===== src/rtl/fountain_pkg.sv =====
// Shared fountain-code definitions: block geometry, decoder states and pivot row layout.
// Also used by the encoder, so the coefficient mask conventions stay identical on both sides.
package fountain_pkg;

    localparam int unsigned FOUNTAIN_K = 8;
    localparam int unsigned FOUNTAIN_W = 8;

    typedef enum logic [1:0] {
        ACCEPT,
        ELIM,
        BACKSUB,
        OUTPUT
    } dec_state_t;

    // Bit j of coef set means source symbol j contributes to sym.
    typedef struct packed {
        logic                  valid;
        logic [FOUNTAIN_K-1:0] coef;
        logic [FOUNTAIN_W-1:0] sym;
    } pivot_row_t;

endpackage


===== src/rtl/fountain_v1_decoder_if.sv =====
// Encoded-symbol input and recovered-symbol output channels of the fountain decoder.
interface fountain_v1_decoder_if
    import fountain_pkg::*;
#(
    parameter int unsigned K = FOUNTAIN_K,
    parameter int unsigned W = FOUNTAIN_W
);
    logic                 in_valid;
    logic                 in_ready;
    logic [K-1:0]         in_coef;
    logic [W-1:0]         in_sym;
    logic                 out_valid;
    logic                 out_ready;
    logic [$clog2(K)-1:0] out_idx;
    logic [W-1:0]         out_sym;

    modport master (
        output in_valid, in_coef, in_sym, out_ready,
        input  in_ready, out_valid, out_idx, out_sym
    );

    modport slave (
        input  in_valid, in_coef, in_sym, out_ready,
        output in_ready, out_valid, out_idx, out_sym
    );

endinterface


===== src/rtl/fountain_gf2_row_xor.sv =====
// Conditional GF(2) row addition: y = a ^ b when en, else y = a.
module fountain_gf2_row_xor #(
    parameter int unsigned K = 8,
    parameter int unsigned W = 8
) (
    input  logic         en,
    input  logic [K-1:0] a_coef,
    input  logic [W-1:0] a_sym,
    input  logic [K-1:0] b_coef,
    input  logic [W-1:0] b_sym,
    output logic [K-1:0] y_coef,
    output logic [W-1:0] y_sym
);

    always_comb begin
        y_coef = a_coef;
        y_sym  = a_sym;
        if (en) begin
            y_coef = a_coef ^ b_coef;
            y_sym  = a_sym ^ b_sym;
        end
    end

endmodule


===== src/rtl/fountain_v1_decoder.sv =====
// Online GF(2) Gaussian-elimination fountain decoder with back-substitution and in-order output.
// Optional FOUNTAIN_DEC_STATS_EN adds saturating rx_count/dup_count statistics outputs.
module fountain_v1_decoder
    import fountain_pkg::*;
#(
    parameter int unsigned K = FOUNTAIN_K,
    parameter int unsigned W = FOUNTAIN_W
) (
    input  logic                     clk,
    input  logic                     reset,
    fountain_v1_decoder_if.slave     dec,
    output logic [$clog2(K+1)-1:0]   rank,
    output logic                     done
`ifdef FOUNTAIN_DEC_STATS_EN
    ,
    output logic [15:0]              rx_count,
    output logic [15:0]              dup_count
`endif
);

    localparam int unsigned IDX_W  = $clog2(K);
    localparam int unsigned RANK_W = $clog2(K + 1);
    localparam logic [IDX_W-1:0]  LAST = IDX_W'(K - 1);
    localparam logic [RANK_W-1:0] FULL = RANK_W'(K);

    dec_state_t             state_q, state_d;
    logic [IDX_W-1:0]       cnt_q, cnt_d;
    logic                   stored_q, stored_d;
    logic [K-1:0]           work_coef_q, work_coef_d;
    logic [W-1:0]           work_sym_q, work_sym_d;
    logic [K-1:0]           piv_valid_q, piv_valid_d;
    logic [K-1:0][K-1:0]    piv_coef_q, piv_coef_d;
    logic [K-1:0][W-1:0]    piv_sym_q, piv_sym_d;
    logic [RANK_W-1:0]      rank_q, rank_d;
    logic                   in_ready_q, in_ready_d;
    logic                   done_q, done_d;

    logic                   xor_en;
    logic [K-1:0]           xr_coef;
    logic [W-1:0]           xr_sym;
    logic [W-1:0]           bs_sym;

    // Pivot c has no bits below c, so eliminating column c never re-sets a lower column.
    assign xor_en = (state_q == ELIM) && !stored_q && work_coef_q[cnt_q] && piv_valid_q[cnt_q];

    fountain_gf2_row_xor #(
        .K(K),
        .W(W)
    ) u_row_xor (
        .en     (xor_en),
        .a_coef (work_coef_q),
        .a_sym  (work_sym_q),
        .b_coef (piv_coef_q[cnt_q]),
        .b_sym  (piv_sym_q[cnt_q]),
        .y_coef (xr_coef),
        .y_sym  (xr_sym)
    );

    // Rows above cnt are already reduced to unit rows, so their syms are final source values.
    always_comb begin
        bs_sym = piv_sym_q[cnt_q];
        for (int unsigned j = 0; j < K; j++) begin
            if (j > 32'(cnt_q) && piv_coef_q[cnt_q][j]) begin
                bs_sym = bs_sym ^ piv_sym_q[j];
            end
        end
    end

    always_comb begin
        state_d     = state_q;
        cnt_d       = cnt_q;
        stored_d    = stored_q;
        work_coef_d = work_coef_q;
        work_sym_d  = work_sym_q;
        piv_valid_d = piv_valid_q;
        piv_coef_d  = piv_coef_q;
        piv_sym_d   = piv_sym_q;
        rank_d      = rank_q;
        done_d      = 1'b0;

        case (state_q)
            ACCEPT: begin
                if (dec.in_valid && in_ready_q) begin
                    work_coef_d = dec.in_coef;
                    work_sym_d  = dec.in_sym;
                    stored_d    = 1'b0;
                    cnt_d       = '0;
                    state_d     = ELIM;
                end
            end
            ELIM: begin
                work_coef_d = xr_coef;
                work_sym_d  = xr_sym;
                if (!stored_q && work_coef_q[cnt_q] && !piv_valid_q[cnt_q]) begin
                    piv_valid_d[cnt_q] = 1'b1;
                    piv_coef_d[cnt_q]  = work_coef_q;
                    piv_sym_d[cnt_q]   = work_sym_q;
                    rank_d             = rank_q + RANK_W'(1);
                    stored_d           = 1'b1;
                end
                if (cnt_q == LAST) begin
                    if (rank_d == FULL) begin
                        state_d = BACKSUB;
                        cnt_d   = LAST;
                    end else begin
                        state_d = ACCEPT;
                        cnt_d   = '0;
                    end
                end else begin
                    cnt_d = cnt_q + IDX_W'(1);
                end
            end
            BACKSUB: begin
                piv_sym_d[cnt_q]         = bs_sym;
                piv_coef_d[cnt_q]        = '0;
                piv_coef_d[cnt_q][cnt_q] = 1'b1;
                if (cnt_q == '0) begin
                    state_d = OUTPUT;
                end else begin
                    cnt_d = cnt_q - IDX_W'(1);
                end
            end
            OUTPUT: begin
                if (dec.out_ready) begin
                    if (cnt_q == LAST) begin
                        piv_valid_d = '0;
                        rank_d      = '0;
                        done_d      = 1'b1;
                        cnt_d       = '0;
                        state_d     = ACCEPT;
                    end else begin
                        cnt_d = cnt_q + IDX_W'(1);
                    end
                end
            end
        endcase

        in_ready_d = (state_d == ACCEPT);
    end

    always_ff @(posedge clk) begin
        if (reset) begin
            state_q     <= ACCEPT;
            cnt_q       <= '0;
            stored_q    <= 1'b0;
            work_coef_q <= '0;
            work_sym_q  <= '0;
            piv_valid_q <= '0;
            piv_coef_q  <= '0;
            piv_sym_q   <= '0;
            rank_q      <= '0;
            in_ready_q  <= 1'b0;
            done_q      <= 1'b0;
        end else begin
            state_q     <= state_d;
            cnt_q       <= cnt_d;
            stored_q    <= stored_d;
            work_coef_q <= work_coef_d;
            work_sym_q  <= work_sym_d;
            piv_valid_q <= piv_valid_d;
            piv_coef_q  <= piv_coef_d;
            piv_sym_q   <= piv_sym_d;
            rank_q      <= rank_d;
            in_ready_q  <= in_ready_d;
            done_q      <= done_d;
        end
    end

    assign dec.in_ready  = in_ready_q;
    assign dec.out_valid = (state_q == OUTPUT);
    assign dec.out_idx   = (state_q == OUTPUT) ? cnt_q : '0;
    assign dec.out_sym   = (state_q == OUTPUT) ? piv_sym_q[cnt_q] : '0;
    assign rank          = rank_q;
    assign done          = done_q;

`ifdef FOUNTAIN_DEC_STATS_EN
    logic [15:0] rx_count_q, rx_count_d;
    logic [15:0] dup_count_q, dup_count_d;

    always_comb begin
        rx_count_d  = rx_count_q;
        dup_count_d = dup_count_q;
        if (state_q == ACCEPT && dec.in_valid && in_ready_q && rx_count_q != '1) begin
            rx_count_d = rx_count_q + 16'd1;
        end
        if (state_q == ELIM && cnt_q == LAST && !stored_d && dup_count_q != '1) begin
            dup_count_d = dup_count_q + 16'd1;
        end
    end

    always_ff @(posedge clk) begin
        if (reset) begin
            rx_count_q  <= '0;
            dup_count_q <= '0;
        end else begin
            rx_count_q  <= rx_count_d;
            dup_count_q <= dup_count_d;
        end
    end

    assign rx_count  = rx_count_q;
    assign dup_count = dup_count_q;
`endif

endmodule


===== src/flat_wrapper.sv =====
// flat-port wrapper written by rule: the top's interface ports become plain ports
module fountain_v1_decoder_flat import fountain_pkg::*;
#(
    parameter int unsigned K = FOUNTAIN_K,
    parameter int unsigned W = FOUNTAIN_W
)
  (clk, reset, rank, done, dec_in_valid, dec_in_coef, dec_in_sym, dec_out_ready, dec_in_ready, dec_out_valid, dec_out_idx, dec_out_sym);
  fountain_v1_decoder_if #(.K(K), .W(W)) dec_i ();
  input  logic clk;
  input  logic reset;
  output logic [$clog2(K+1)-1:0] rank;
  output logic done;
  input wire logic [$bits(dec_i.in_valid)-1:0] dec_in_valid;
  input wire logic [$bits(dec_i.in_coef)-1:0] dec_in_coef;
  input wire logic [$bits(dec_i.in_sym)-1:0] dec_in_sym;
  input wire logic [$bits(dec_i.out_ready)-1:0] dec_out_ready;
  output wire logic [$bits(dec_i.in_ready)-1:0] dec_in_ready;
  output wire logic [$bits(dec_i.out_valid)-1:0] dec_out_valid;
  output wire logic [$bits(dec_i.out_idx)-1:0] dec_out_idx;
  output wire logic [$bits(dec_i.out_sym)-1:0] dec_out_sym;
  assign dec_i.in_valid = dec_in_valid;
  assign dec_i.in_coef = dec_in_coef;
  assign dec_i.in_sym = dec_in_sym;
  assign dec_i.out_ready = dec_out_ready;
  assign dec_in_ready = dec_i.in_ready;
  assign dec_out_valid = dec_i.out_valid;
  assign dec_out_idx = dec_i.out_idx;
  assign dec_out_sym = dec_i.out_sym;
  fountain_v1_decoder #(.K(K), .W(W)) u_core (.clk(clk), .reset(reset), .dec(dec_i), .rank(rank), .done(done));
endmodule

===== config.mk =====
export PLATFORM = ihp-sg13g2
export DESIGN_NAME = fountain_v1_decoder_flat
export DESIGN_NICKNAME = d
export VERILOG_FILES = /design/src/rtl/fountain_pkg.sv /design/src/rtl/fountain_v1_decoder_if.sv /design/src/rtl/fountain_gf2_row_xor.sv /design/src/rtl/fountain_v1_decoder.sv /design/src/flat_wrapper.sv
export SDC_FILE = /design/constraint.sdc
export NUM_CORES = 1
export LEC_CHECK = 0
export BUFFER_PORTS_ARGS = -buffer_cell sg13g2_buf_4
export CAP_MARGIN = 20
export CORE_ASPECT_RATIO = 1.5
export CORE_MARGIN = 30
export CORE_UTILIZATION = 56
export CTS_CLUSTER_DIAMETER = 100
export CTS_CLUSTER_SIZE = 8
export DETAILED_ROUTE_END_ITERATION = 12
export HOLD_SLACK_MARGIN = 0.06
export PLACE_DENSITY_LB_ADDON = 0.1
export SKIP_CTS_REPAIR_TIMING = 1
export SKIP_LAST_GASP = 1
export SLEW_MARGIN = 20
export SYNTH_ARGS = -nofsm -noshare
export SYNTH_HDL_FRONTEND = slang
export SYNTH_SLANG_ARGS = --single-unit

===== constraint.sdc =====
create_clock -name clk -period 1.6 [get_ports clk]
set_input_delay 0.08 -clock clk [delete_from_list [all_inputs] [get_ports clk]]
set_output_delay 0.08 -clock clk [all_outputs]
set_load 0.05 [all_outputs]

===== ihp-sg13g2_excerpts/config.mk =====
# Some lines of ihp-sg13g2/config.mk
# The design's config.mk overrides what is set with ?=.
export DONT_USE_CELLS += \
sg13g2_lgcp_1 \
sg13g2_sighold \
sg13g2_slgcp_1 \
sg13g2_dfrbp_2
export IO_PLACER_V ?= Metal2
export IO_PLACER_H ?= Metal3
export MIN_ROUTING_LAYER    ?= Metal2
export MAX_ROUTING_LAYER    ?= Metal5

===== ihp-sg13g2_excerpts/tech.lef =====
# Some lines of ihp-sg13g2/lef/sg13g2_tech.lef
LAYER Metal2
  TYPE ROUTING ;
  DIRECTION VERTICAL ;
  PITCH 0.48 ;
  WIDTH 0.20 ;
END Metal2
LAYER Metal3
  TYPE ROUTING ;
  DIRECTION HORIZONTAL ;
  PITCH 0.42 ;
  WIDTH 0.20 ;
END Metal3
LAYER Metal4
  TYPE ROUTING ;
  DIRECTION VERTICAL ;
  PITCH 0.48 ;
  WIDTH 0.20 ;
END Metal4
LAYER Metal5
  TYPE ROUTING ;
  DIRECTION HORIZONTAL ;
  PITCH 0.42 ;
  WIDTH 0.20 ;
END Metal5
# Some lines of ihp-sg13g2/lef/sg13g2_stdcell.lef
SITE CoreSite
  CLASS CORE ;
  SIZE 0.48 BY 3.78 ;
END CoreSite

===== ihp-sg13g2_excerpts/setRC.tcl =====
# Some lines of ihp-sg13g2/setRC.tcl
# Resistance in kohm and capacitance in pF, per um of wire. Final timing uses extracted values instead.
set_layer_rc -layer Metal2 -resistance 2.53519E-03 -capacitance 1.69121E-04
set_layer_rc -layer Metal3 -resistance 1.54329E-03 -capacitance 1.82832E-04
set_layer_rc -layer Metal4 -resistance 6.31424E-04 -capacitance 1.66454E-04
set_layer_rc -layer Metal5 -resistance 6.84051E-04 -capacitance 8.57431E-05
set_wire_rc -signal -resistance 2.07259E-03 -capacitance 1.73072E-04
set_wire_rc -clock -resistance 2.48603E-03 -capacitance 1.44812E-04

===== ihp-sg13g2_excerpts/cells.lib =====
/* Parts of the Liberty data used for synthesis and timing (excerpt, values as in the source).
   Cells: for some kinds of gate, the type with the most total area after synthesis of the first
   run. Some cells of the worst setup path after layout of the first run are included. Some of that
   path's arcs have their delay table, in full. Of an arc's conditions, only those that set its
   delay on the path are kept. The other tables are samples, cut to their first index points.
   Everything else is left out. */
/* ihp-sg13g2/lib/sg13g2_stdcell_typ_1p20V_25C.lib */
library (sg13g2_stdcell_typ_1p20V_25C) {
  delay_model : table_lookup;
  capacitive_load_unit (1,pf);
  leakage_power_unit : "1pW";
  time_unit : "1ns";
  voltage_unit : "1V";
  input_threshold_pct_fall : 50;
  input_threshold_pct_rise : 50;
  nom_temperature : 25;
  nom_voltage : 1.2;
  output_threshold_pct_fall : 50;
  output_threshold_pct_rise : 50;
  slew_lower_threshold_pct_fall : 20;
  slew_lower_threshold_pct_rise : 20;
  slew_upper_threshold_pct_fall : 80;
  slew_upper_threshold_pct_rise : 80;
  operating_conditions (sg13g2_stdcell_typ_1p20V_25C) {
    process : 1;
    temperature : 25;
    voltage : 1.2;
  }
  power_lut_template (POWER_7x7ds1) {
    variable_1 : input_transition_time;
    variable_2 : total_output_net_capacitance;
  }
  lu_table_template (TIMING_DELAY_7x7ds1) {
    variable_1 : input_net_transition;
    variable_2 : total_output_net_capacitance;
  }
  power_lut_template (passive_POWER_7x1ds1) {
    variable_1 : input_transition_time;
  }
  cell (sg13g2_a21oi_1) {
    area : 9.072;
    cell_leakage_power : 114.477;
    pin (Y) {
      direction : "output";
      function : "!((A1*A2)+B1)";
      max_capacitance : 0.3;
      internal_power () {
        related_pin : "B1";
        rise_power (POWER_7x7ds1) {
          index_1 ("0.0186, 0.0966, 0.174");
          index_2 ("0.001, 0.0234");
          values ( \
            "0.00220478, 0.00264468", \
            "0.00214634, 0.00240001", \
            "0.00229774, 0.00232475" \
          );
        }
      }
    }
    pin (A1) {
      direction : "input";
      capacitance : 0.00301392;
    }
    pin (A2) {
      direction : "input";
      capacitance : 0.00304949;
    }
    pin (B1) {
      direction : "input";
      capacitance : 0.00287829;
    }
  }
  cell (sg13g2_buf_16) {
    area : 45.36;
    pin (X) {
      direction : "output";
      function : "A";
      max_capacitance : 4.8;
      timing () {
        related_pin : "A";
        timing_sense : positive_unate;
        timing_type : combinational;
        cell_fall (TIMING_DELAY_7x7ds1) {
          index_1 ("0.0186, 0.0966, 0.174, 0.3294, 0.6408, 1.263, 2.5074");
          index_2 ("0.001, 0.3744, 0.624, 1.0368, 1.728, 2.88, 4.8");
          values ( \
            "0.0631229, 0.12956, 0.165312, 0.223308, 0.320019, 0.480939, 0.749005", \
            "0.100157, 0.167888, 0.203552, 0.261638, 0.358405, 0.519348, 0.78702", \
            "0.124746, 0.194519, 0.230303, 0.288416, 0.385101, 0.546034, 0.813954", \
            "0.160312, 0.234926, 0.270804, 0.328902, 0.425571, 0.586231, 0.854067", \
            "0.208986, 0.292811, 0.329244, 0.386726, 0.482565, 0.643289, 0.910704", \
            "0.26891, 0.367907, 0.406347, 0.464199, 0.560185, 0.719694, 0.985989", \
            "0.346639, 0.465055, 0.50836, 0.569306, 0.66554, 0.826143, 1.0922" \
          );
        }
      }
    }
    pin (A) {
      direction : "input";
      capacitance : 0.0170499;
    }
  }
  cell (sg13g2_dfrbpq_1) {
    area : 48.9888;
    cell_leakage_power : 510.516;
    pin (Q) {
      direction : "output";
      function : "IQ";
      max_capacitance : 0.3;
    }
    pin (CLK) {
      direction : "input";
      capacitance : 0.00276968;
      internal_power () {
        rise_power (passive_POWER_7x1ds1) {
          index_1 ("0.0186, 0.0966");
          values ( \
            "0.0110468, 0.0106605" \
          );
        }
      }
    }
    pin (D) {
      direction : "input";
      capacitance : 0.00141962;
    }
    pin (RESET_B) {
      direction : "input";
      capacitance : 0.00508666;
    }
    ff (IQ,IQN) {
      clear : "RESET_B'";
      clocked_on : "CLK";
      next_state : "D";
    }
  }
  cell (sg13g2_mux4_1) {
    area : 38.1024;
    cell_leakage_power : 464.975;
    pin (X) {
      direction : "output";
      function : "(A0*(!S0*!S1))+(A1*(S0*!S1))+(A2*(!S0*S1))+(A3*(S0*S1))";
      max_capacitance : 0.3;
    }
    pin (A0) {
      direction : "input";
      capacitance : 0.0027824;
    }
    pin (A1) {
      direction : "input";
      capacitance : 0.00275974;
    }
    pin (A2) {
      direction : "input";
      capacitance : 0.00278105;
    }
    pin (A3) {
      direction : "input";
      capacitance : 0.00284281;
    }
    pin (S0) {
      direction : "input";
      capacitance : 0.00824878;
    }
    pin (S1) {
      direction : "input";
      capacitance : 0.00501805;
    }
  }
  cell (sg13g2_nor2_1) {
    area : 7.2576;
    cell_leakage_power : 82.9235;
    pin (Y) {
      direction : "output";
      function : "!(A+B)";
      max_capacitance : 0.3;
    }
    pin (A) {
      direction : "input";
      capacitance : 0.00304068;
    }
    pin (B) {
      direction : "input";
      capacitance : 0.00291906;
    }
  }
  cell (sg13g2_nor4_2) {
    area : 21.7728;
    pin (Y) {
      direction : "output";
      function : "!(A+B+C+D)";
      max_capacitance : 0.6;
      timing () {
        related_pin : "A";
        timing_sense : negative_unate;
        timing_type : combinational;
        cell_rise (TIMING_DELAY_7x7ds1) {
          index_1 ("0.0186, 0.0966, 0.174, 0.3294, 0.6408, 1.263, 2.5074");
          index_2 ("0.001, 0.0468, 0.078, 0.1296, 0.216, 0.36, 0.6");
          values ( \
            "0.111204, 0.386114, 0.570494, 0.875226, 1.38517, 2.23498, 3.65122", \
            "0.13666, 0.41212, 0.597162, 0.9026, 1.41326, 2.26325, 3.67965", \
            "0.153314, 0.431654, 0.616906, 0.92241, 1.43355, 2.28362, 3.69974", \
            "0.175937, 0.465974, 0.651832, 0.95763, 1.47227, 2.31937, 3.73643", \
            "0.202236, 0.523651, 0.715443, 1.02435, 1.53574, 2.3867, 3.80406", \
            "0.226634, 0.61119, 0.819002, 1.14323, 1.66535, 2.51877, 3.93516", \
            "0.251214, 0.738489, 0.981652, 1.3404, 1.89618, 2.77534, 4.20275" \
          );
        }
      }
    }
    pin (A) {
      direction : "input";
      capacitance : 0.00575888;
    }
    pin (B) {
      direction : "input";
      capacitance : 0.00571716;
    }
    pin (C) {
      direction : "input";
      capacitance : 0.00567206;
    }
    pin (D) {
      direction : "input";
      capacitance : 0.00553397;
    }
  }
  cell (sg13g2_o21ai_1) {
    area : 9.072;
    cell_leakage_power : 126.64;
    pin (Y) {
      direction : "output";
      function : "!((A1+A2)*B1)";
      max_capacitance : 0.3;
    }
    pin (A1) {
      direction : "input";
      capacitance : 0.00337155;
    }
    pin (A2) {
      direction : "input";
      capacitance : 0.0033406;
    }
    pin (B1) {
      direction : "input";
      capacitance : 0.00320963;
    }
  }
  cell (sg13g2_xnor2_1) {
    area : 14.5152;
    pin (Y) {
      direction : "output";
      function : "!(A^B)";
      max_capacitance : 0.3;
      timing () {
        related_pin : "B";
        timing_sense : positive_unate;
        timing_type : combinational;
        when : "A";
        cell_fall (TIMING_DELAY_7x7ds1) {
          index_1 ("0.0186, 0.0966, 0.174, 0.3294, 0.6408, 1.263, 2.5074");
          index_2 ("0.001, 0.0234, 0.039, 0.0648, 0.108, 0.18, 0.3");
          values ( \
            "0.0719399, 0.16319, 0.226812, 0.332832, 0.510714, 0.807499, 1.30246", \
            "0.103958, 0.197621, 0.261463, 0.36738, 0.544958, 0.841922, 1.3369", \
            "0.124748, 0.219568, 0.283388, 0.389361, 0.566959, 0.863857, 1.35867", \
            "0.154555, 0.252014, 0.315671, 0.421833, 0.598694, 0.895938, 1.39053", \
            "0.19492, 0.296388, 0.360298, 0.466335, 0.643191, 0.939194, 1.43381", \
            "0.244924, 0.354675, 0.419307, 0.524735, 0.701758, 0.997893, 1.49123", \
            "0.304219, 0.432399, 0.497355, 0.60497, 0.782212, 1.07803, 1.5721" \
          );
        }
      }
    }
    pin (A) {
      direction : "input";
      capacitance : 0.00562179;
    }
    pin (B) {
      direction : "input";
      capacitance : 0.00508831;
    }
  }
}

Word-level counts from Yosys, hierarchy flattened
Index checks and enable logic that the tools add are counted.
{"block": "totals", "reg_bits": 164, "input_bits": 20, "output_inout_bits": 18, "word_cells": 155}
{"block": "classes", "n_addsub": 3, "n_lt_le_gt_ge": 9, "n_eq_ne": 11, "mux": 63, "bitwise_logic": 15, "n_reduce_logical": 29}
{"operator": "$pmux 64 s2", "n": 2}
{"operator": "$bwmux 64", "n": 3}
{"operator": "$mux 8", "n": 19}
{"operator": "$mux 64", "n": 2}
{"operator": "$xor 8x8->8", "n": 9}
{"operator": "$and 64x64->64", "n": 1}
{"operator": "$not 64->64", "n": 1}
{"operator": "$or 64x64->64", "n": 1}
{"operator": "$bmux 8 s3", "n": 2}
{"operator": "$demux 8 s3", "n": 2}
{"operator": "$pmux 8 s2", "n": 3}
{"operator": "$mux 3", "n": 7}
{"operator": "$mux 4", "n": 4}
{"operator": "$logic_and 1x1->1", "n": 14}
{"operator": "$gt 3x3->1 const A", "n": 4}
{"operator": "$mux 2", "n": 6}
{"operator": "$pmux 3 s4", "n": 1}
{"operator": "$reduce_and 3->1", "n": 4}
{"operator": "$ne 2x2->1 const B", "n": 4}
{"operator": "$or 8x8->8", "n": 1}
{"operator": "$pmux 2 s4", "n": 1}
{"operator": "$pmux 4 s2", "n": 1}
{"operator": "$bmux 1 s3", "n": 2}
{"operator": "$gt 2x3->1 const A", "n": 2}
{"operator": "other kinds (22)", "n": 34}

Longest topological paths before layout
Gate-level depths: netlist of the first run.
{"block": "logic_depth", "ltp_word": 18, "mapped_depth": 15, "mapped_depth_nobuf": 8}

Modules after synthesis
Synthesis of the first run repeated with hierarchy kept, for this count alone.
{"block": "unflattened", "hier_cells": 1059, "area_unflattened_um2": 17627.8}
{"mod": "fountain_v1_decoder", "instances": 1, "cells_per_inst": 1026, "area_per_inst_um2": 17197.8, "seq_area_each_um2": 8034.2}
{"mod": "fountain_gf2_row_xor", "instances": 1, "cells_per_inst": 33, "area_per_inst_um2": 430.0, "seq_area_each_um2": 0.0}

Worst setup path before layout of the first run
Ideal clock, no wire load.
{"block": "synth_path", "path_kind": "reg-to-reg", "from": "register u_core.cnt_q[2]", "to": "register u_core.piv_sym_q[15] (netlist bit)", "setup_time_ns": 0.125, "arrival_ns": 1.510, "required_ns": 1.475, "slack_ns": -0.035, "stages_incl_launch_ff": 13, "path_buffers": 4, "synth_period_minus_slack_ns": 1.635, "cell_sequence": "dfrbpq_1 buf_8 buf_8 buf_4 mux2_1 a221oi_1 o21ai_1 xnor2_1 xnor2_1 xnor2_1 a22oi_1 buf_1 o21ai_1"}
{"block": "synth_via", "elab_chain_cells": 18, "elab_cells_between_ends": 50, "classes_between": "9 x order compare; 1 x eq/ne; 21 x mux; 7 x bitwise; 12 x reduce/logical"}
{"item": "start, declared", "line_no": "fountain_v1_decoder.sv:27", "rtl": "logic [IDX_W-1:0] cnt_q, cnt_d;"}
{"item": "start signal, assigned", "line_no": "fountain_v1_decoder.sv:156", "rtl": "cnt_q <= cnt_d;"}
{"item": "$bmux 8 s3, on equally long branches", "line_no": "fountain_v1_decoder.sv:61, fountain_v1_decoder.sv:63"}
{"item": "$mux 8, on equally long branches", "line_no": "fountain_v1_decoder.sv:61, fountain_v1_decoder.sv:63"}
{"item": "$xor 8x8->8 / $logic_and 1x1->1 (equally long branches)", "line_no": "fountain_v1_decoder.sv:64, fountain_v1_decoder.sv:63"}
{"item": "$mux 8", "line_no": "fountain_v1_decoder.sv:63", "rtl": "if (j > 32'(cnt_q) && piv_coef_q[cnt_q][j]) begin"}
{"item": "$xor 8x8->8", "line_no": "fountain_v1_decoder.sv:64", "rtl": "bs_sym = bs_sym ^ piv_sym_q[j];"}
{"item": "$mux 8", "line_no": "fountain_v1_decoder.sv:63"}
{"item": "$xor 8x8->8", "line_no": "fountain_v1_decoder.sv:64"}
{"item": "$mux 8", "line_no": "fountain_v1_decoder.sv:63"}
{"item": "[2 not listed]"}
{"item": "$xor 8x8->8", "line_no": "fountain_v1_decoder.sv:64"}
{"item": "$mux 8", "line_no": "fountain_v1_decoder.sv:63"}
{"item": "$xor 8x8->8", "line_no": "fountain_v1_decoder.sv:64"}
{"item": "$mux 8", "line_no": "fountain_v1_decoder.sv:63"}
{"item": "$xor 8x8->8", "line_no": "fountain_v1_decoder.sv:64"}
{"item": "$mux 8", "line_no": "fountain_v1_decoder.sv:63"}
{"item": "$bwmux 64", "line_no": "fountain_v1_decoder.sv:114", "rtl": "piv_sym_d[cnt_q] = bs_sym;"}
{"item": "$pmux 64 s2", "line_no": "fountain_v1_decoder.sv:81", "rtl": "case (state_q)"}
{"item": "end signal, assigned", "line_no": "fountain_v1_decoder.sv:162", "rtl": "piv_sym_q <= piv_sym_d;"}
{"item": "end, declared", "line_no": "fountain_v1_decoder.sv:33", "rtl": "logic [K-1:0][W-1:0] piv_sym_q, piv_sym_d;"}
Parallel ways exist; a longest one is shown, timed or not. The select of a mux whose other input is x is not followed.
A chain may end at the register's enable or synchronous reset.

Worst setup path in the final report of the first run
{"block": "layout_path", "from": "register u_core.cnt_q[2]", "to": "register u_core.piv_sym_q[30] (netlist bit)"}
Same word-level chain as after synthesis.

Use of the excerpt's cells after synthesis of the first run
{"lib_cell": "dfrbpq_1", "n": 164, "total_area_um2": 8034.2}
{"lib_cell": "a21oi_1", "n": 130, "total_area_um2": 1179.4}
{"lib_cell": "nor2_1", "n": 148, "total_area_um2": 1074.1}
{"lib_cell": "mux4_1", "n": 24, "total_area_um2": 914.5}
{"lib_cell": "o21ai_1", "n": 96, "total_area_um2": 870.9}
{"lib_cell": "xnor2_1", "n": 43, "total_area_um2": 624.2}
{"lib_cell": "buf_16", "n": 1, "total_area_um2": 45.4}
{"lib_cell": "nor4_2", "n": 1, "total_area_um2": 21.8}
{"lib_cell": "types not in the excerpt (29)", "n": 521, "total_area_um2": 5195.2}
{"lib_cell": "all cells", "n": 1128, "total_area_um2": 17959.5}

Cell delays on the worst setup path of the routed design of the first run
Extracted parasitics: loads include the wires, and delays are computed at the effective capacitance, not at the whole load.
{"block": "layout_path_start", "path_kind": "reg-to-reg", "launch_clk_at_ns": 0.3700}
{"lib_cell": "dfrbpq_2", "arc": "CLK to Q", "edges": "rise to fall", "input_wire_delay_ns": 0.0000, "in_slew_ns": 0.0283, "fanout": 3, "output_load_pF": 0.0280, "arc_delay_ns": 0.2079, "out_arrival_ns": 0.5779}
{"lib_cell": "buf_8", "arc": "A to X", "edges": "fall to fall", "input_wire_delay_ns": 0.0004, "in_slew_ns": 0.0553, "fanout": 7, "output_load_pF": 0.0667, "arc_delay_ns": 0.1021, "out_arrival_ns": 0.6805}
{"lib_cell": "buf_16", "arc": "A to X", "edges": "fall to fall", "input_wire_delay_ns": 0.0038, "in_slew_ns": 0.0411, "fanout": 4, "output_load_pF": 0.0584, "arc_delay_ns": 0.0837, "out_arrival_ns": 0.7679}
{"lib_cell": "nor2_2", "arc": "B to Y", "edges": "fall to rise", "input_wire_delay_ns": 0.0004, "in_slew_ns": 0.0269, "fanout": 2, "output_load_pF": 0.0135, "arc_delay_ns": 0.0720, "out_arrival_ns": 0.8403}
{"lib_cell": "buf_2", "arc": "A to X", "edges": "rise to rise", "input_wire_delay_ns": 0.0001, "in_slew_ns": 0.0716, "fanout": 2, "output_load_pF": 0.0123, "arc_delay_ns": 0.0989, "out_arrival_ns": 0.9393}
{"lib_cell": "buf_1", "arc": "A to X", "edges": "rise to rise", "input_wire_delay_ns": 0.0001, "in_slew_ns": 0.0374, "fanout": 2, "output_load_pF": 0.0102, "arc_delay_ns": 0.0848, "out_arrival_ns": 1.0242}
{"lib_cell": "nand3_1", "arc": "B to Y", "edges": "rise to fall", "input_wire_delay_ns": 0.0002, "in_slew_ns": 0.0504, "fanout": 1, "output_load_pF": 0.0058, "arc_delay_ns": 0.0933, "out_arrival_ns": 1.1177}
{"lib_cell": "xnor2_1", "arc": "B to Y", "edges": "fall to fall", "input_wire_delay_ns": 0.0000, "in_slew_ns": 0.0764, "fanout": 1, "output_load_pF": 0.0103, "arc_delay_ns": 0.1341, "out_arrival_ns": 1.2518}
{"lib_cell": "xnor2_1", "arc": "B to Y", "edges": "fall to fall", "input_wire_delay_ns": 0.0002, "in_slew_ns": 0.0807, "fanout": 1, "output_load_pF": 0.0136, "arc_delay_ns": 0.1495, "out_arrival_ns": 1.4015}
{"lib_cell": "xnor2_1", "arc": "A to Y", "edges": "fall to fall", "input_wire_delay_ns": 0.0004, "in_slew_ns": 0.0985, "fanout": 1, "output_load_pF": 0.0110, "arc_delay_ns": 0.1507, "out_arrival_ns": 1.5526}
{"lib_cell": "buf_2", "arc": "A to X", "edges": "fall to fall", "input_wire_delay_ns": 0.0002, "in_slew_ns": 0.0913, "fanout": 5, "output_load_pF": 0.0266, "arc_delay_ns": 0.1297, "out_arrival_ns": 1.6824}
{"lib_cell": "and2_1", "arc": "A to X", "edges": "fall to fall", "input_wire_delay_ns": 0.0004, "in_slew_ns": 0.0539, "fanout": 1, "output_load_pF": 0.0089, "arc_delay_ns": 0.0914, "out_arrival_ns": 1.7743}
{"lib_cell": "nor4_2", "arc": "A to Y", "edges": "fall to rise", "input_wire_delay_ns": 0.0001, "in_slew_ns": 0.0381, "fanout": 1, "output_load_pF": 0.0094, "arc_delay_ns": 0.1682, "out_arrival_ns": 1.9426}
{"lib_cell": "buf_8", "arc": "A to X", "edges": "rise to rise", "input_wire_delay_ns": 0.0000, "in_slew_ns": 0.1380, "fanout": 7, "output_load_pF": 0.0551, "arc_delay_ns": 0.1276, "out_arrival_ns": 2.0703}
{"lib_cell": "a221oi_1", "arc": "B1 to Y", "edges": "rise to fall", "input_wire_delay_ns": 0.0016, "in_slew_ns": 0.0438, "fanout": 1, "output_load_pF": 0.0033, "arc_delay_ns": 0.0660, "out_arrival_ns": 2.1379}
{"block": "layout_capture", "arrival_ns": 2.1379, "required_ns": 1.8406, "slack_ns": -0.2973}

==> run_results.csv, run 1 <==
group,metric,value,unit
setup_path,path_max_fanout,7,
timing,drv_slew,0,
synth,synth_common_cells,"164 x dfrbpq_1, 148 x nor2_1, 130 x a21oi_1",
min_path,hp-class,"reg2reg",
floorplan,row_count,57,
setup_path,crit_arrival,2140,ps
synth,synthCells,1128,
synth,ys_top_cells_by_area,"dfrbpq_1 45%, a21oi_1 6.6%, nor2_1 6.0%",
floorplan,die_w,206,um
clocking,cts_tree,"built",
setup_path,critPathLaunch,"u_core.cnt_q[2]",
setup_path,path_common_cell,"xnor2_1",
setup_path,end_kind,"register",
pwr,cellPowerDensity,453,nW/um^2
clocking,cts-root-buf,"buf_8",
detailed_routing,vias_per_cell,6.47,
timing,fin_ws,-297,ps
synth,synth_top_area_share,0.447,
placement,dp.final_hpwl,36900,um
min_path,min-delay-start,"u_core.piv_coef_q[36]",
clocking,insertion_delay,380,ps
synth,avgSynthCellArea,15.9,um^2
timing,grt_setup_unrepaired,"yes",
pwr,power.leakage,0.618,uW
timing,fin_tns_setup,-18560,ps
setup_path,slowest_stage,"dfrbpq_2",
detailed_routing,final_antenna_net_count,0,
timing,drv_fanout,1,
grt,grt_usage,0.106,
clocking,cts.htree.levels,5,
floorplan,tap_cells,0,
synth,synth_xor_area_frac,0.0420,
timing,finalCriticalPeriod,1900,ps
detailed_routing,vias,10500,
setup_path,worstSetupStartpointType,"register",
floorplan,core-area,31400,um^2
timing,setup_viol,151,
floorplan,initial_core_util,0.571,
floorplan,die_area,57600,um^2
final_layout,area_growth,37.9,%
synth,yosys.area.top_type,"dfrbpq_1",
setup_path,r2r_start,"u_core.cnt_q[2]",
timing,slew_headroom,0.866,
placement,port_buffers,37,
detailed_routing,drc,0,
detailed_routing,routed_wl,48500,um
timing,hold_viol,0,
placement,postPlaceCellArea,21700,um^2
synth,ys_ff_latch,164,
synth,synthSimpleGateAreaFrac,0.176,
grt,grt_max_degree,17,
synth,seq_area_frac_synth,0.447,
setup_path,crit_family,"buffers and inverters",
detailed_routing,dr.pass1.iters,7,
run_status,status,"finished, violations left",
synth,synth_compound_area_frac,0.184,
timing,whs,290,ps
clocking,cts_buffer_depth,3,
timing,fmax,0.527,GHz
synth,synth_comb_area_leader,"compound AO/OA/AOI/OAI gates",
setup_path,timing.critical_path.buf_inv,6,
synth,synth.most_common_cell,"dfrbpq_1",
floorplan,die_height,279,um
grt,gr-total-overflow,0,
synth,synth_area,18000,um^2
final_layout,drive_above_1_share,0.191,
grt,antenna_found_initial,0,
final_layout,stdcell_area,24800,um^2
job,maxCapViolCount,0,
clocking,path_clk_slew,30,ps
timing,fin_crit_sh,1.19,
synth,synth_flop_cell,"dfrbpq_1",
setup_path,path_cells,"buf_8 > buf_16 > nor2_2 > buf_2 > buf_1 > nand3_1 > xnor2_1 > xnor2_1 > xnor2_1 > buf_2 > and2_1 > nor4_2 > buf_8 > a221oi_1",
timing,finClkSkew,11.3,ps
setup_path,path_class,"reg2reg",
synth,synth_cell_type_count,37,
final_layout,fin_nets,1640,
grt,grt_pass1_vias,9491,
setup_path,rrSetupSlack,-300,ps
timing,worst_pin_slew,337,ps
detailed_routing,wl_per_cell,29.9,um
final_layout,num_antenna_cells,0,
synth,synthMuxAreaShare,0.0792,
clocking,cts_made_buffers,49,
floorplan,ios,38,
setup_path,cp_data_required_time,1840,ps
clocking,cts_sinks,164,
pwr,vdd_drop_max,0.0107,V
synth,ys_warn_count,1,
detailed_routing,drt_iter0_drc,883,
run_status,violations,"max-fanout violations, negative setup slack",
placement,gp_congestion,0.504,
grt,grt_pass1_wl,68600,um
setup_path,max_stage_delay,210,ps
final timing paths:
| path | end | cells after the start |
|---|---|---|
| setup / recovery | u_core.piv_sym_q[30] | 14 |
| hold / removal | u_core.piv_coef_q[36] | 2 |
| setup reg to reg | u_core.piv_sym_q[30] | 14 |
| hold reg to reg | u_core.piv_coef_q[36] | 2 |
worst min-delay path: stages, from the launching register on:
cell and delay [ps]:
dfrbpq_1 170, inv_1 30, a21oi_1 50
routing by layer:
| metal | routed length (um) | vias up | global-route usage |
|---|---|---|---|
| Metal1 | - | 4926 | - |
| Metal2 | 25700 | 4826 | 0.297 |
| Metal3 | 16300 | 734 | 0.131 |
| Metal4 | 6470 | 12 | 0.0176 |
| Metal5 | 42 | - | 0 |
stage by stage:
step	utilization	total power, uW	std cells	worst slack [ps]
floorplan	-	6320	1291	1.79
global placement	0.690	6650	1511	-270
detailed placement	0.690	6660	1511	-301
CTS	0.738	11000	1564	-348
global route	0.788	11500	1622	-377
finish	0.788	11200	1622	-297
cell type report:
type | count | area, um^2
clock buffers | 49 | 1500
clock inverters | 4 | 21.8
fillers | 1285 | 6670
inverters | 40 | 225
multi-input cells | 809 | 8990
flip-flops and latches | 164 | 8040
tie cells | 164 | 1190
repair buffers | 392 | 4800
cells by family (layout without fill, tap and decap cells):
| kind of cell | count (synthesis) | after routing |
|---|---|---|
| XOR/XNOR | 52 | 52 |
| AO/OA/AOI/OAI | 334 | 334 |
| buffers and inverters | 154 | 485 |
| flip-flops | 164 | 164 |
| AND/OR/NAND/NOR | 371 | 371 |
| other | 1 | 164 |
| multiplexers | 52 | 52 |
placed cells by master, fill, tap and decap left out, types with 36 or more instances in the layout:
cell,n
buf_1,198
tiehi,164
dfrbpq_1,161
nor2_1,141
buf_8,98
o21ai_1,96
a21oi_1,91
a22oi_1,82
buf_4,55
and2_1,52
buf_2,49
xnor2_1,43
inv_1,42
nand2_1,40
a21oi_2,39
nand3_1,36
report_power, final:
group / internal, uW / switching (uW)
combinational: 613 / 594
sequential: 5610 / 28.0
clock: 2970 / 1410
total: 9190 / 2030
flip-flops by register name, indices dropped and copies added (netlist names):
register,flops
u_core.dec.in_ready,1
u_core.rank,4
u_core.state_q,2
u_core.cnt_q,3
u_core.stored_q,1
u_core.work_sym_q,8
u_core.work_coef_q,8
u_core.piv_valid_q,8
u_core.piv_coef_q,64
u_core.done,1
u_core.piv_sym_q,64
Note: power is estimated with default switching activity, not from simulation.
==> run 2, diff against run 1 <==
--- a/config.mk
+++ b/config.mk
@@ -7,7 +7,7 @@
 export LEC_CHECK = 0
 export BUFFER_PORTS_ARGS = -buffer_cell sg13g2_buf_4
 export CAP_MARGIN = 20
-export CORE_ASPECT_RATIO = 1.5
+export CORE_ASPECT_RATIO = 0.75
 export CORE_MARGIN = 30
 export CORE_UTILIZATION = 56
 export CTS_CLUSTER_DIAMETER = 100
==> run 2 against run 1 <==
  * The flow still finishes with violations (max-fanout violations, negative setup slack)
  * Non-clock buffer count fell by 23
  * Clock skew fell by 1.9 ps
  * Sequential power about the same
  * Register-to-register slack about the same
  * Cell count fell by 1.4%
  * Hold slack improved by 11 ps
  * Count of clock-buffer cells in the layout unchanged
  * Largest cell class unchanged
  * Largest power group unchanged
==> run_results.csv, run 2 (synthesis gave the netlist of run 1 again) <==
group,metric,value,unit
run_status,status,"finished, violations left",
run_status,violations,"max-fanout violations, negative setup slack",
timing,finalCriticalPeriod,1910,ps
setup_path,crit_arrival,2160,ps
final_layout,reg_top3,"u_core.piv_coef_q x64, u_core.piv_sym_q x64",
grt,antenna_found_initial,0,
timing,fin_crit_sh,1.19,
grt,grt_use_metal2,0.220,
detailed_routing,dr.pass1.iters,4,
pwr,seqPwrFrac,0.504,
setup_path,path_class,"reg2reg",
placement,postPlaceCellArea,21600,um^2
clocking,cts_buffer_depth,3,
final_layout,num-fill-cells,1253,
setup_path,cp_data_required_time,1850,ps
grt,grt_pass1_wl,70500,um
timing,fmax,0.524,GHz
pwr,power_switching,2040,uW
final_layout,regArea,8040,um^2
final_layout,stdcell_area,24700,um^2
pwr,power.leakage,0.612,uW
floorplan,row_count,40,
floorplan,tap_cells,0,
grt,grt_pass1_vias,9873,
floorplan,die_height,215,um
job,maxCapViolCount,0,
detailed_routing,routed_wl,48500,um
final_layout,num_antenna_cells,0,
grt,gr-total-overflow,0,
final_layout,fin_nets,1617,
grt,grt_max_degree,17,
final_layout,layoutNonFillerInstCount,1599,
pwr,internal_power,9150,uW
pwr,power.total,11200,uW
setup_path,worstSetupStartpointType,"register",
placement,pre_cts_ws,-289,ps
final_layout,multi_input_area,9090,um^2
timing,fin_tns_setup,-33360,ps
detailed_routing,final_antenna_net_count,0,
min_path,hp-class,"reg2reg",
clocking,cts-root-buf,"buf_8",
final_layout,final_common_cell,"buf_1",
floorplan,die_area,57400,um^2
timing,hold_viol,0,
floorplan,initial_core_util,0.576,
final_layout,area_growth,37.3,%
detailed_routing,vias,9995,
floorplan,die_w,267,um
timing,slew_headroom,0.859,
detailed_routing,drt_iter0_drc,657,
grt,top_usage_layer,"Metal2",
detailed_routing,vias_per_cell,6.25,
timing,setup_viol,169,
timing,worst_pin_slew,354,ps
pwr,combPwrFrac,0.103,
placement,dp.final_hpwl,36600,um
pwr,clkPwrFrac,0.393,
pwr,cellPowerDensity,454,nW/um^2
final_layout,final_cell_mix,"192 x buf_1, 164 x tiehi, 161 x dfrbpq_1",
clocking,cts_tree,"built",
detailed_routing,wl_per_cell,30.3,um
detailed_routing,drc,0,
timing,finClkSkew,9.49,ps
grt,grt_usage,0.107,
clocking,path_clk_slew,30,ps
clocking,cts_made_buffers,49,
timing,grt_setup_unrepaired,"yes",
pwr,vdd_drop_max,0.0100,V
clocking,insertion_delay,380,ps
clocking,cts_sinks,164,
pwr,swShare,0.182,
final_layout,drive_above_1_share,0.196,
clocking,cts.htree.levels,5,
setup_path,path_max_fanout,8,
placement,place_inst,1489,
grt,use_metal4,0.00107,
timing,drv_fanout,1,
floorplan,ios,38,
setup_path,end_kind,"register",
grt,gr-usage-metal3,0.204,
timing,drv_slew,0,
placement,port_buffers,37,
placement,gp_congestion,0.545,
timing,fin_ws,-310,ps
floorplan,core-area,31200,um^2
[run 2: cell types whose count changed in the layout (fill, tap and decap cells not counted), sizes merged]
| cell | delta |
|---|---|
| buf | -23 |
[run 2: path summary, 6_finish.rpt]
kind,endpoint,slack (ps),startpoint,cells past startpoint
setup reg to reg,u_core.piv_sym_q[6],-310,u_core.cnt_q[0],12
hold / removal,u_core.piv_coef_q[54],300,u_core.piv_coef_q[54],2
setup / recovery,u_core.piv_sym_q[6],-310,u_core.cnt_q[0],12
hold reg to reg,u_core.piv_coef_q[54],300,u_core.piv_coef_q[54],2
[run 2: layer usage]
layer	share of wire	wire, um
Metal3	0.52	25100
Metal5	0.0053	257
Metal2	0.43	21000
Metal4	0.043	2060
[run 2: power groups by stage]
stage	registers [uW]	clock network, uW	logic, uW
after global routing	5640	4570	1220
final	5640	4400	1150
after detailed placement	5680	0	972
after floorplan	5670	0	657
after CTS	5630	4390	978
after global placement	5680	0	963
[run 2: worst max-delay path, stage by stage (launching register included)]
cell and delay (ps):
dfrbpq_2 240, buf_8 110, buf_2 120, nand3b_1 150
a21oi_2 120, o21ai_1 110, buf_4 130, o21ai_1 170
a21oi_2 60, and2_1 100, nor4_2 210, buf_4 180
a21oi_2 70
[run 2: final cells by class]
cell class,instances,share of cell area
clock buffers,49,0.0610
clock inverters,4,0.000883
inverters,40,0.00890
multi-input cells,809,0.368
flip-flops and latches,164,0.326
tie cells,164,0.0483
repair buffers,369,0.186
[run 2: through the flow]
stage / utilization / hold WS, ps
finish: 0.790 / 301
global route: 0.790 / 310
CTS: 0.740 / -42.8
detailed placement: 0.691 / 285
global placement: 0.691 / 280
floorplan: - / 190
==> run 3, diff against run 2 <==
--- a/config.mk
+++ b/config.mk
@@ -5,14 +5,13 @@
 export SDC_FILE = /design/constraint.sdc
 export NUM_CORES = 1
 export LEC_CHECK = 0
-export BUFFER_PORTS_ARGS = -buffer_cell sg13g2_buf_4
 export CAP_MARGIN = 20
-export CORE_ASPECT_RATIO = 0.75
 export CORE_MARGIN = 30
-export CORE_UTILIZATION = 56
+export CORE_UTILIZATION = 57
 export CTS_CLUSTER_DIAMETER = 100
 export CTS_CLUSTER_SIZE = 8
 export DETAILED_ROUTE_END_ITERATION = 12
+export DONT_BUFFER_PORTS = 1
 export HOLD_SLACK_MARGIN = 0.06
 export PLACE_DENSITY_LB_ADDON = 0.1
 export SKIP_CTS_REPAIR_TIMING = 1
==> run 3 against run 2 <==
  * The flow still finishes with violations (max-fanout violations, negative setup slack)
  * Maximum frequency is 2.4% higher
  * Cell area grew 0.36%
  * Setup slack gained 45 ps
  * Global-route usage about the same
  * Critical path type unchanged
  * Critical endpoint is now u_core.piv_sym_q[49]
  * Largest power group unchanged
==> run_results.csv, run 3 (synthesis gave the netlist of run 1 again) <==
group,metric,value,unit
run_status,status,"finished, violations left",
run_status,violations,"max-fanout violations, negative setup slack",
setup_path,max_stage_delay,230,ps
timing,finClkSkew,20.3,ps
final_layout,area_growth,37.8,%
min_path,whs_endpoint,"u_core.cnt_q[0]",
clocking,cts_made_buffers,49,
timing,hold_viol,0,
timing,slew_headroom,0.884,
min_path,hold_depth,6,
setup_path,r2r-end,"u_core.piv_sym_q[49]",
setup_path,r2r_start,"u_core.cnt_q[0]",
detailed_routing,drt_iter0_drc,710,
timing,finalCriticalPeriod,1860,ps
grt,gr-total-overflow,0,
min_path,hp-class,"in2reg",
clocking,cts_sinks,164,
final_layout,final_common_cell,"buf_1",
setup_path,crit_arrival,2100,ps
pwr,swShare,0.184,
detailed_routing,wl_metal4,3220,um
final_layout,num-fill-cells,1181,
placement,gp_congestion,0.524,
clocking,cts_buffer_depth,3,
setup_path,end_kind,"register",
detailed_routing,wl_metal2,22000,um
final_layout,drive_above_1_share,0.204,
floorplan,die_w,238,um
detailed_routing,drc,0,
pwr,internal_power,9180,uW
pwr,power.total,11300,uW
final_layout,multi_input_area,9090,um^2
placement,dp.final_hpwl,34100,um
setup_path,cp_data_required_time,1830,ps
detailed_routing,dr.pass1.iters,5,
floorplan,core-area,30800,um^2
clocking,cts-root-buf,"buf_8",
pwr,cellPowerDensity,455,nW/um^2
grt,grt_pass1_vias,9456,
timing,fmax,0.536,GHz
setup_path,slowest_stage,"mux4_1",
timing,fin_ws,-265,ps
placement,port_buffers,0,
final_layout,fin_util,0.804,
final_layout,fin_nets,1600,
clocking,cts.htree.levels,5,
pwr,seqPwrFrac,0.501,
final_layout,num_antenna_cells,0,
placement,pre_cts_ws,-309,ps
setup_path,path_max_fanout,7,
timing,whs,194,ps
setup_path,rrSetupSlack,-260,ps
timing,drv_fanout,2,
detailed_routing,wl_per_cell,30.4,um
placement,place_inst,1465,
detailed_routing,wl_metal3,22600,um
setup_path,worstSetupStartpointType,"register",
floorplan,tap_cells,0,
detailed_routing,vias,10000,
timing,grt_setup_unrepaired,"yes",
floorplan,initial_core_util,0.583,
pwr,power_switching,2070,uW
detailed_routing,routed_wl,48100,um
clocking,path_clk_slew,30,ps
clocking,insertion_delay,390,ps
timing,drv_slew,0,
setup_path,timing.critical_path.buf_inv,3,
floorplan,die_area,56400,um^2
final_layout,regArea,8040,um^2
timing,worst_pin_slew,291,ps
setup_path,crit_family,"simple AND/OR/NAND/NOR gates",
setup_path,path_class,"reg2reg",
floorplan,die_height,238,um
timing,fin_crit_sh,1.17,
setup_path,path_cells,"buf_2 > mux4_1 > a22oi_1 > buf_4 > buf_2 > nor2_1 > or3_1 > and2_1 > or3_1 > and4_2 > a221oi_1",
final_layout,layoutNonFillerInstCount,1582,
detailed_routing,final_antenna_net_count,0,
grt,grt_usage,0.106,
floorplan,ios,38,
setup_path,r2r_cells,11,
clocking,cts_tree,"built",
floorplan,row_count,46,
pwr,power.leakage,0.598,uW
pwr,vdd_drop_max,0.00604,V
grt,grt_pass1_wl,67400,um
job,maxCapViolCount,0,
grt,grt_max_degree,124,
min_path,min-delay-start,"dec_in_valid",
grt,antenna_found_initial,0,
final_layout,reg_top3,"u_core.piv_coef_q x64, u_core.piv_sym_q x64",
final_layout,final_cell_mix,"167 x buf_1, 164 x tiehi, 161 x dfrbpq_1",
detailed_routing,vias_per_cell,6.34,
pwr,combPwrFrac,0.107,
pwr,clkPwrFrac,0.392,
timing,setup_viol,160,
==> run 3: cell types whose count changed in the layout (fill, tap and decap cells not counted), moves of 2 or more <==
cell,delta
and2_1,+2
buf_8,+22
and2_2,-2
nor2_1,-4
buf_4,-31
a21oi_1,+5
a21oi_2,-5
buf_2,+15
nor2b_2,+2
nor2_2,+4
nor2b_1,-2
buf_1,-25
==> run 3: layout make-up <==
cell class / count / area share
Timing Repair Buffer: 352 / 0.189
Sequential cell: 164 / 0.325
Clock inverter: 4 / 0.000880
Multi-Input combinational cell: 809 / 0.367
Inverter: 40 / 0.00887
Clock buffer: 49 / 0.0608
Tie cell: 164 / 0.0481
==> run 3: how the worst max path moves through the flow <==
stage                          from                   end  slack (ps)  cells after the start
floorplan           u_core.cnt_q[1]  u_core.piv_sym_q[26]           2                     12
global placement    u_core.cnt_q[2]  u_core.piv_sym_q[30]        -320                     10
finish              u_core.cnt_q[0]  u_core.piv_sym_q[49]        -260                     11
CTS                 u_core.cnt_q[0]        dec_out_sym[6]        -510                     12
detailed placement  u_core.cnt_q[2]  u_core.piv_sym_q[30]        -310                     10
global route        u_core.cnt_q[1]  u_core.piv_sym_q[25]        -370                     11
==> run 3: worst reg2reg max path: cells and delay by family (launching register included) <==
kind	cells	stage delay [ps]
compound gates	2	280
buf+inv	3	370
flops	1	220
mux	1	230
simple gates	5	630
==> run 3: power groups by stage <==
stage               clock, uW  combinational, uW  sequential (uW)
floorplan                   0                657             5670
global placement            0                916             5680
detailed placement          0                927             5680
CTS                      4400                932             5630
global route             4610               1270             5640
finish                   4420               1200             5640
==> run 3: stage by stage <==
| step | area [um^2] | setup TNS (ps) |
|---|---|---|
| after global routing | 24700 | -36940 |
| after floorplan | 19200 | 0 |
| final | 24700 | -23130 |
| after CTS | 22800 | -35150 |
| after detailed placement | 21200 | -28780 |
| after global placement | 21200 | -26400 |
==> run 3: routing by layer <==
metal,global-route usage,up-vias,part of all wire
Metal1,-,4841,-
Metal2,0.242,4621,0.46
Metal3,0.187,538,0.47
Metal4,0.00236,25,0.067
Metal5,0,-,0.0047
